[src/rtl/bpfcap_pkg.sv]
// Shared types and default widths for the bpfcap capture path
// (rd_ctrl, wr_ctrl, avmm_burst_arbiter).
package bpfcap_pkg;

    localparam int DEF_ADDR_W   = 32;
    localparam int DEF_DATA_W   = 32;
    localparam int DEF_BURST_W  = 16;
    localparam int DEF_MAX_PEND = 64;

    typedef enum logic [1:0] {
        IDLE     = 2'd0,
        RD_CMD   = 2'd1,
        WR_BURST = 2'd2
    } arb_state_t;

    typedef enum logic {
        LG_C0 = 1'b0,
        LG_C1 = 1'b1
    } client_t;

endpackage

[src/rtl/avmm_burst_arbiter.sv]
// Burst-atomic round-robin arbiter sharing one Avalon-MM host between the
// read-only packet reader (C0) and the write-only capture writer (C1).
module avmm_burst_arbiter
    import bpfcap_pkg::*;
#(
    parameter int ADDR_W   = DEF_ADDR_W,
    parameter int DATA_W   = DEF_DATA_W,
    parameter int BURST_W  = DEF_BURST_W,
    parameter int MAX_PEND = DEF_MAX_PEND
) (
    input  logic                             clk,
    input  logic                             reset,

    input  logic [ADDR_W-1:0]                c0_address,
    input  logic                             c0_read,
    input  logic [BURST_W-1:0]               c0_burstcount,
    output logic                             c0_waitrequest,
    output logic [DATA_W-1:0]                c0_readdata,
    output logic                             c0_readdatavalid,

    input  logic [ADDR_W-1:0]                c1_address,
    input  logic                             c1_write,
    input  logic [DATA_W-1:0]                c1_writedata,
    input  logic [BURST_W-1:0]               c1_burstcount,
    output logic                             c1_waitrequest,

    output logic [ADDR_W-1:0]                h_address,
    output logic                             h_read,
    output logic                             h_write,
    output logic [DATA_W-1:0]                h_writedata,
    output logic [BURST_W-1:0]               h_burstcount,
    input  logic [DATA_W-1:0]                h_readdata,
    input  logic                             h_readdatavalid,
    input  logic                             h_waitrequest,

    output logic [1:0]                       grant,
    output logic [$clog2(MAX_PEND+1)-1:0]    pend_beats
);

    localparam int PEND_W = $clog2(MAX_PEND + 1);
    localparam int CMP_W  = ((PEND_W > BURST_W) ? PEND_W : BURST_W) + 1;

    arb_state_t          state_q;
    client_t             last_grant_q;
    logic [1:0]          grant_q;
    logic [BURST_W-1:0]  beats_q;
    logic [PEND_W-1:0]   pend_q;
    logic [PEND_W-1:0]   pend_d;
    logic [CMP_W-1:0]    pend_sum;

    logic [BURST_W-1:0]  bc0_eff;
    logic [BURST_W-1:0]  bc1_eff;
    logic                rd_fits;
    logic                el0;
    logic                el1;
    logic                pick_c0;
    logic                rd_acc;
    logic                wr_acc;
    logic                rd_ret;

    // A zero burstcount is not legal on the host side, so it becomes one beat.
    assign bc0_eff = (c0_burstcount == '0) ? BURST_W'(1) : c0_burstcount;
    assign bc1_eff = (c1_burstcount == '0) ? BURST_W'(1) : c1_burstcount;

    assign rd_fits = (CMP_W'(pend_q) + CMP_W'(bc0_eff)) <= CMP_W'(MAX_PEND);
    assign el0     = c0_read & rd_fits;
    assign el1     = c1_write;
    assign pick_c0 = el0 & (~el1 | (last_grant_q == LG_C1));

    assign rd_acc  = (state_q == RD_CMD)   & c0_read  & ~h_waitrequest;
    assign wr_acc  = (state_q == WR_BURST) & c1_write & ~h_waitrequest;
    // Beats with nothing outstanding (e.g. in flight across a reset) are not counted.
    assign rd_ret  = h_readdatavalid & (pend_q != '0);

    always_comb begin
        pend_sum = CMP_W'(pend_q);
        if (rd_acc) pend_sum = pend_sum + CMP_W'(bc0_eff);
        if (rd_ret) pend_sum = pend_sum - CMP_W'(1);
        pend_d = PEND_W'(pend_sum);
    end

    always_ff @(posedge clk or negedge reset) begin
        if (!reset) begin
            state_q      <= IDLE;
            last_grant_q <= LG_C1;
            grant_q      <= 2'b00;
            beats_q      <= '0;
            pend_q       <= '0;
        end else begin
            pend_q <= pend_d;
            case (state_q)
                IDLE: begin
                    if (pick_c0) begin
                        state_q      <= RD_CMD;
                        grant_q      <= 2'b01;
                        last_grant_q <= LG_C0;
                    end else if (el1) begin
                        state_q      <= WR_BURST;
                        grant_q      <= 2'b10;
                        last_grant_q <= LG_C1;
                        beats_q      <= bc1_eff;
                    end
                end
                RD_CMD: begin
                    if (rd_acc) begin
                        state_q <= IDLE;
                        grant_q <= 2'b00;
                    end
                end
                WR_BURST: begin
                    // Grant is held through c1_write gaps until the last beat lands.
                    if (wr_acc) begin
                        beats_q <= beats_q - BURST_W'(1);
                        if (beats_q == BURST_W'(1)) begin
                            state_q <= IDLE;
                            grant_q <= 2'b00;
                        end
                    end
                end
                default: begin
                    state_q <= IDLE;
                    grant_q <= 2'b00;
                end
            endcase
        end
    end

    // Host command is a mux of the granted client, selected by registered state only.
    always_comb begin
        h_address      = '0;
        h_read         = 1'b0;
        h_write        = 1'b0;
        h_writedata    = '0;
        h_burstcount   = '0;
        c0_waitrequest = 1'b1;
        c1_waitrequest = 1'b1;
        case (state_q)
            RD_CMD: begin
                h_address      = c0_address;
                h_read         = c0_read;
                h_burstcount   = bc0_eff;
                c0_waitrequest = h_waitrequest;
            end
            WR_BURST: begin
                h_address      = c1_address;
                h_write        = c1_write;
                h_writedata    = c1_writedata;
                h_burstcount   = bc1_eff;
                c1_waitrequest = h_waitrequest;
            end
            default: begin
                h_read  = 1'b0;
                h_write = 1'b0;
            end
        endcase
    end

    assign c0_readdata      = h_readdata;
    assign c0_readdatavalid = h_readdatavalid;
    assign grant            = grant_q;
    assign pend_beats       = pend_q;

endmodule

[config.mk]
export PLATFORM = ihp-sg13g2
export DESIGN_NAME = avmm_burst_arbiter
export DESIGN_NICKNAME = d
export VERILOG_FILES = /design/src/rtl/bpfcap_pkg.sv /design/src/rtl/avmm_burst_arbiter.sv
export SDC_FILE = /design/constraint.sdc
export NUM_CORES = 1
export LEC_CHECK = 0
export ABC_AREA = 1
export BUFFER_PORTS_ARGS = -buffer_cell sg13g2_buf_4
export CAP_MARGIN = 10
export CORE_MARGIN = 22
export CORE_UTILIZATION = 42
export CTS_BUF_LIST = sg13g2_buf_16
export DETAILED_ROUTE_END_ITERATION = 12
export PLACE_DENSITY = 0.9
export SLEW_MARGIN = 20
export SYNTH_ARGS = -nofsm -noshare
export SYNTH_HDL_FRONTEND = slang
export SYNTH_SLANG_ARGS = --single-unit
[constraint.sdc]
create_clock -name clk -period 2.1 [get_ports clk]
set_input_delay 0.105 -clock clk [delete_from_list [all_inputs] [get_ports clk]]
set_output_delay 0.105 -clock clk [all_outputs]
set_load 0.05 [all_outputs]
==> flow_summary.yaml, run 1 <==
status:
  outcome: "complete, no violations"
logic_synthesis:
  synth.distinct_cells: 24
  syn_area_um2: 5440
  synth_top_cell_by_area: "dfrbpq_1"
  synth_nets: 693
  syn_avg_cell_area_um2: 10.3
  synth_commonest_cells: "nand2_1, inv_1, o21ai_1, buf_1, nand2_2"
  synth_area_leaders: "dfrbpq_1, nand2_1, o21ai_1"
  ys_seq_area_share_pct: 23.4
  yosys_register_bits: 26
  synth_ff_type: "dfrbpq_1"
  yosysTopAreaCellShare_pct: 23.4
  syn-instance-count: 527
  synth_most_common_cell: "nand2_1"
  synth-warning-count: 1
route:
  drt_iter0_markers: 241
  wl_metal3_um: 10100
  drt-metal2-wl_um: 10400
  viasPerCell: 5.41
  wl_per_cell_um: 28.5
  drt.antenna.violating_nets: 0
  drc_errors: 0
  totalWireLength_um: 21100
  vias: 4006
  drtPass1Iterations: 4
  wl_metal4_um: 623
global_routing:
  grt_max_degree: 9
  grt_pass1_wl_um: 30300
  antenna_found_initial: 0
  grt_pass1_vias: 3995
  overflow: 0
  grt_usage_pct: 11.2
clock_network:
  cts_tree: "built"
  path_clk_slew_ns: 0.02
  ctsHtreeMaxLevel: 2
  clock_latency_ns: 0.14
  cts.repair.resized: 0
  root_buffer: "buf_16"
  cts_setup_buffers: 0
  holdBufCountCts: 0
  cts_buffer_depth: 2
  cts.sinks: 26
  cts_inserted_buffers: 5
sta:
  fin_worst_hold_slack_ns: 0.169
  hold_viol: 0
  fin_setup_tns_ns: 0
  drv_fanout: 0
  rsz0062_at_grt: "false"
  post-route-period-util_pct: 84.6
  maxSlewHeadroom_pct: 89.3
  maxSlewViolCount: 0
  setup_viol: 0
  finalCriticalPeriod_ns: 1.78
  skew_ns: 0.00237
  worstMarginPinSlew_ns: 0.268
  fmax_mhz: 563
die:
  num_rows: 29
  taps: 0
  initial_core_util_pct: 43.6
  core_um2: 12500
  die_area_um2: 24900
  dieWidth_um: 158
  die_h_um: 158
  num_io_pins: 292
power_and_ir_drop:
  ir_drop_mv: 5.75
  finalPower_mw: 4.55
  power_leakage_nw: 313
  powerDensity_nw_per_um2: 518
critical_path:
  critPathRequiredTime_ns: 2.12
  worstSetupEndpointType: "flop"
  setup.worst_path.start_class: "flop"
  crit_fanout: 8
  path_class: "flop to flop"
  crit_arrival_ns: 1.80
placement:
  place_area_um2: 8550
  gp_congestion: 0.593
  dpl.hpwl_um: 18900
  io_buffers: 227
layout:
  nNetsFinal: 907
  n_antenna_cell: 0
  area_growth_pct: 61.5
  stdcell_area_um2: 8790
  drive_above_1_share_pct: 38.6
  final_util_pct: 70.5
hold_path:
  hold_class: "input port to async pin"
flow_run:
  drv_cap: 0
state kept, by name, indices dropped and copies added, names as in the netlist:
name and count:
pend_beats 7, beats_q 16, last_grant_q 1, grant 2
critical path, cell delays in order, from the launching register on:
cell and delay (ns):
dfrbpq_1 0.23, xor2_1 0.17, nand3_1 0.16, nand2_2 0.07, xnor2_1 0.10, nor3_1 0.15
nand2_2 0.09, nor2_2 0.06, nand2_2 0.06, nand2_2 0.04, nand3_1 0.10, buf_1 0.14
buf_1 0.16, nand3_1 0.08, nand2_2 0.06
cells by family after synthesis:
family / share of synthesized area, %
AND/OR/NAND/NOR: 41.6
buffers and inverters: 16.5
AO/OA/AOI/OAI: 14.5
flip-flops: 23.4
XOR/XNOR: 4.00
area by class of cell:
type	count	area, um2
clock buffers	5	227
clock inverters	2	10.9
fillers	616	3680
inverters	83	452
multi-input cells	362	3270
flip-flops and latches	26	1270
repair buffers	263	3560
power breakdown:
part           total [mW]  switching, mW  internal (mW)
Clock               0.498          0.148          0.350
Combinational        2.91           1.84           1.07
Sequential           1.14          0.168          0.974
worst paths after layout:
kind                                    start       endpoint  slack, ns  cells past startpoint
worst max-delay path            pend_beats[1]    beats_q[10]       0.32                     14
worst min-delay path                    reset     beats_q[6]       0.17                      1
worst max register to register  pend_beats[1]    beats_q[10]       0.32                     14
worst min register to register     beats_q[7]     beats_q[7]       0.31                      2
max in group asynchronous               reset  pend_beats[6]       1.41                      3
min in group clk                     c1_write       grant[1]       0.20                      3
placed cells by master, fill, tap and decap left out:
cell and n:
buf_4 227, nand2_1 102, inv_1 85, o21ai_1 64, nand2_2 35, buf_1 35, nor2b_1 34, nor2_1 27
dfrbpq_1 26, nand3_1 21, nor2_2 16, a21oi_1 12, a22oi_1 9, xnor2_1 8, xor2_1 7, nand2b_1 7
nor3_1 7, nor4_1 6, buf_16 5, nand4_1 3, and2_1 2, nand2b_2 1, nor3_2 1, buf_2 1
layer usage:
layer,up-vias,GRT usage [%],share of wire (%)
Metal5,-,0,0
Metal4,0,0.319,2.9
Metal3,110,18.3,48
Metal2,1849,27.4,49
Metal1,2047,-,-
through the flow:
| stage | worst slack (ns) | instances |
|---|---|---|
| 3_3_place_gp | 0.399 | 734 |
| 2_1_floorplan | 0.270 | 527 |
| 6_report | 0.323 | 741 |
| 5_1_grt | 0.139 | 741 |
| 3_5_place_dp | 0.299 | 734 |
| 4_1_cts | 0.335 | 741 |
(Power assumes the default switching activity.)
==> inputs of run 2 (changes only) <==
- clock period: 2.1 -> 1.7 ns (I/O delays scaled with it)
==> run 2 against run 1 <==
  * Count of clock-buffer cells in the layout stayed put
  * Sequential power rose by 24%
  * Worst hold slack worse by 0.033 ns
  * Cell area is 3.0% higher
  * Non-clock buffer count is 25 higher
  * Wire length increased by 4.3%
  * Critical endpoint is now beats_q[15]
  * Largest power group unchanged
==> flow_summary.yaml, run 2 (synthesis results as in run 1) <==
layout:
  final_util_pct: 72.6
  final_cell_mix: "buf_4, nand2_1, inv_1"
  fin_cells: 766
  multi_input_area_um2: 3300
  n_antenna_cell: 0
  fillers: 581
  area_growth_pct: 66.3
  largest_register_ffs: 16
  register_area_um2: 1280
  drive_above_1_share_pct: 39.6
  layout_commonest_cell: "buf_4"
  nNetsFinal: 932
  top_register: "beats_q"
route:
  drtPass1Iterations: 4
  totalWireLength_um: 22100
  viasPerCell: 5.49
  drt_iter0_markers: 194
  drt.antenna.violating_nets: 0
  wl_per_cell_um: 28.8
  drc_errors: 0
  vias: 4204
placement:
  place_ws_ns: -0.0393
  io_buffers: 227
  dpl.hpwl_um: 19400
  gp_congestion: 0.624
  dpl.cell_count: 744
flow_run:
  drv_cap: 0
critical_path:
  critPathMaxStageDelay_ns: 0.20
  crit_slowest_cell: "dfrbpq_2"
  critPathTopFamily: "simple AND/OR/NAND/NOR gates"
  crit_fanout: 5
  worst-path-buf-inv: 1
  worstSetupEndpointType: "flop"
  cp_cell_sequence: "nor3_2 -> nand2_2 -> nor2_2 -> inv_1 -> nor2_2 -> nand2_2 -> nor2_2 -> nand2_2 -> nor2_2 -> nand2_2 -> nor2_2 -> a21oi_2 -> o21ai_1 -> o21ai_1 -> nand3_1 -> nand2_2"
  critPathRequiredTime_ns: 1.72
  path_class: "flop to flop"
  crit_arrival_ns: 1.66
  setup.worst_path.start_class: "flop"
sta:
  post-route-period-util_pct: 96.4
  setup_viol: 0
  skew_ns: 0.00196
  hold_viol: 0
  maxSlewHeadroom_pct: 88.6
  rsz0062_at_grt: "true"
  finalCriticalPeriod_ns: 1.64
  setup_ws_ns: 0.0617
  maxSlewViolCount: 0
  fin_setup_tns_ns: 0
  drv_fanout: 0
  fmax_mhz: 610
  worstMarginPinSlew_ns: 0.285
global_routing:
  antenna_found_initial: 0
  grt_pass1_wl_um: 31000
  grt_max_degree: 9
  grt_pass1_vias: 4014
  overflow: 0
  grt_usage_pct: 11.5
die:
  dieWidth_um: 158
  initial_core_util_pct: 43.6
  die_area_um2: 24900
  num_io_pins: 292
  num_rows: 29
  die_h_um: 158
  taps: 0
  core_um2: 12500
clock_network:
  cts.sinks: 26
  ctsHtreeMaxLevel: 2
  cts_inserted_buffers: 5
  path_clk_slew_ns: 0.02
  cts_tree: "built"
  clock_latency_ns: 0.14
  cts_buffer_depth: 2
  root_buffer: "buf_16"
hold_path:
  hold_class: "input port to async pin"
power_and_ir_drop:
  finalPower_mw: 5.76
  powerDensity_nw_per_um2: 636
  ir_drop_mv: 7.92
  power_leakage_nw: 305
status:
  outcome: "complete, no violations"
## run 2: path summary, 6_finish.rpt
| check | cells past startpoint | slack [ns] | start | end |
|---|---|---|---|---|
| setup / recovery | 16 | 0.06 | beats_q[0] | beats_q[15] |
| hold / removal | 1 | 0.14 | reset | beats_q[0] |
| setup reg to reg | 16 | 0.06 | beats_q[0] | beats_q[15] |
| hold reg to reg | 2 | 0.30 | beats_q[3] | beats_q[3] |
| max in group asynchronous | 3 | 1.07 | reset | beats_q[12] |
| min in group clk | 0 | 0.17 | h_readdata[20] | c0_readdata[20] |
## run 2: area by class of cell
cell class	instances	area share, %
timing repair buffer	288	41.8
multi-input combinational	362	36.4
sequential	26	14.1
inverter	83	4.99
clock buffer	5	2.51
clock inverter	2	0.120
## run 2: metal layers
| metal | wire [um] | vias to the layer above | global-route usage (%) | part of all wire, % |
|---|---|---|---|---|
| Metal1 | - | 2104 | - | - |
| Metal2 | 10900 | 1959 | 28.4 | 49 |
| Metal3 | 10500 | 141 | 18.8 | 47 |
| Metal4 | 690 | 0 | 0.0563 | 3.1 |
| Metal5 | 0 | - | 0 | 0 |
## run 2: what timing repair did
action,CTS,global route
resized for setup,0,11
hold buffers,0,0
hold endpoints to repair,0,0
endpoints found under the setup margin,2,21
pin swaps,1,12
setup buffers,1,14
## run 2: power breakdown
part           internal, mW  switching (mW)
clock                 0.432           0.184
sequential             1.21           0.197
combinational          1.40            2.34
total                  3.04            2.72
## run 2: metrics by stage
| step | hold WS [ns] | area (um2) |
|---|---|---|
| 3_3_place_gp | 0.170 | 8670 |
| 4_1_cts | 0.127 | 8920 |
| 2_1_floorplan | 0.182 | 5450 |
| 6_report | 0.136 | 9050 |
| 5_1_grt | 0.127 | 9050 |
| 3_5_place_dp | 0.170 | 8670 |
==> inputs of run 3 (changes only) <==
- ABC_AREA: 1 -> default
- CORE_UTILIZATION: 42 -> 43
- clock period: 1.7 -> 1.8 ns (I/O delays scaled with it)
==> run 3 against run 2 <==
  * The flow now finishes with violations (negative setup slack)
  * Non-clock buffer count rose by 12
  * Largest cell class unchanged
  * Register-to-register slack got worse by 0.099 ns
  * Global-route usage fell by 0.16 points
==> flow_summary.yaml, run 3 <==
sta:
  worstMarginPinSlew_ns: 0.406
  post-route-period-util_pct: 102
  fin_setup_tns_ns: -0.0916
  maxSlewViolCount: 0
  fmax_mhz: 544
  drv_fanout: 0
  setup_ws_ns: -0.0370
  maxSlewHeadroom_pct: 83.8
  hold_viol: 0
  setup_viol: 7
  finalCriticalPeriod_ns: 1.84
  skew_ns: 0.00271
  rsz0062_at_grt: "true"
layout:
  layout_commonest_cell: "buf_4"
  final_cell_mix: "buf_4, inv_1, buf_1"
  final_util_pct: 70.6
  nNetsFinal: 907
  area_growth_pct: 58.8
  largest_register_ffs: 16
  top_register: "beats_q"
  n_antenna_cell: 0
  fin_cells: 741
  stdcell_area_um2: 9340
  drive_above_1_share_pct: 35.4
logic_synthesis:
  synth_top_cell_by_area: "dfrbpq_1"
  syn_area_um2: 5880
  syn_avg_cell_area_um2: 11.6
  syn-instance-count: 508
  synth_area_leaders: "dfrbpq_1, a22oi_1, inv_1"
  synth_nets: 674
  yosysTopAreaCellShare_pct: 21.7
  synth_commonest_cells: "inv_1, a22oi_1, buf_1, and2_1, nand3_1"
  synth_most_common_cell: "inv_1"
  synth_ff_type: "dfrbpq_1"
  synth.distinct_cells: 36
  yosys_register_bits: 26
  ys_seq_area_share_pct: 21.7
  synth-warning-count: 1
route:
  drc_errors: 0
  drt.antenna.violating_nets: 0
  totalWireLength_um: 23300
  viasPerCell: 6.31
  wl_per_cell_um: 31.4
  drtPass1Iterations: 5
  drt_iter0_markers: 431
  vias: 4675
clock_network:
  path_clk_slew_ns: 0.02
  cts_tree: "built"
  holdBufCountCts: 0
  cts_buffer_depth: 2
  ctsHtreeMaxLevel: 2
  clock_latency_ns: 0.14
  cts.sinks: 26
  root_buffer: "buf_16"
  cts_inserted_buffers: 5
critical_path:
  path_class: "flop to flop"
  critPathRequiredTime_ns: 1.79
  crit_fanout: 4
  worstSetupEndpointType: "flop"
  setup.worst_path.start_class: "flop"
  crit_arrival_ns: 1.83
power_and_ir_drop:
  powerDensity_nw_per_um2: 570
  ir_drop_mv: 7.99
  power_leakage_nw: 340
global_routing:
  grt_max_degree: 9
  grt_usage_pct: 11.4
  grt_pass1_vias: 4247
  overflow: 0
  antenna_found_initial: 0
  grt_pass1_wl_um: 33000
die:
  dieWidth_um: 161
  num_rows: 30
  num_io_pins: 292
  core_um2: 13200
  die_h_um: 161
  initial_core_util_pct: 44.5
  taps: 0
  die_area_um2: 25900
hold_path:
  hold_class: "input port to flop"
placement:
  place_ws_ns: -0.0817
  dpl.hpwl_um: 19900
  gp_congestion: 0.692
  place_area_um2: 8910
  dpl.cell_count: 720
  io_buffers: 227
flow_run:
  drv_cap: 0
status:
  violations: "negative setup slack"
  outcome: "finished with violations"
run 3: power by group:
| group | switching, mW | internal [mW] | total (mW) |
|---|---|---|---|
| Clock | 0.184 | 0.408 | 0.592 |
| Combinational | 2.10 | 1.33 | 3.42 |
| Sequential | 0.194 | 1.11 | 1.31 |
| Total | 2.48 | 2.84 | 5.32 |
run 3: layout make-up:
class,count,area [um2]
clock buffers,5,227
clock inverters,2,10.9
fillers,607,3880
inverters,77,421
multi-input cells,331,3470
flip-flops and latches,26,1280
repair buffers,300,3930
run 3: worst paths after layout:
path / cells after the start / slack (ns) / endpoint / start
max in group asynchronous: 2 / 1.33 / beats_q[12] / reset
worst min register to register: 2 / 0.28 / last_grant_q / last_grant_q
worst max register to register: 11 / -0.04 / beats_q[3] / pend_beats[0]
worst min-delay path: 3 / 0.15 / beats_q[7] / c1_burstcount[7]
worst max-delay path: 11 / -0.04 / beats_q[3] / pend_beats[0]
min in group asynchronous: 1 / 0.17 / beats_q[15] / reset
run 3: worst max-delay path, stage by stage (launching register included):
cell and delay [ns]:
dfrbpq_2 0.21, nand3_1 0.17, nand3_1 0.14, a22oi_1 0.13
buf_2 0.12, or4_1 0.21, a22oi_1 0.12, buf_1 0.11
and3_1 0.16, nor3_2 0.05, buf_2 0.11, a221oi_1 0.16
run 3: through the flow:
stage	total power, mW	hold slack (ns)
2_1_floorplan	3.44	0.187
3_3_place_gp	4.49	0.180
3_5_place_dp	4.59	0.180
4_1_cts	5.20	0.137
5_1_grt	5.55	0.148
6_report	5.32	0.150
run 3: metal layers:
layer	global-route usage [%]	routed length [um]	vias to the layer above
Metal1	-	-	2202
Metal2	27.4	10400	2143
Metal3	18.7	11300	319
Metal4	0.282	1560	11
Metal5	0	41	-
run 3: logic make-up after synthesis:
logic type / share of synthesized area (%)
mux: 1.57
compound gates: 20.9
simple gates: 31.4
buf+inv: 19.6
flops: 21.7
xor+xnor: 4.94
run 3: timing repair:
item                       4_1_cts  5_1_grt
gates cloned                     0        0
setup endpoints to repair       11       22
pin swaps                        4       20
setup buffers                    2       16
resized for setup                2       15
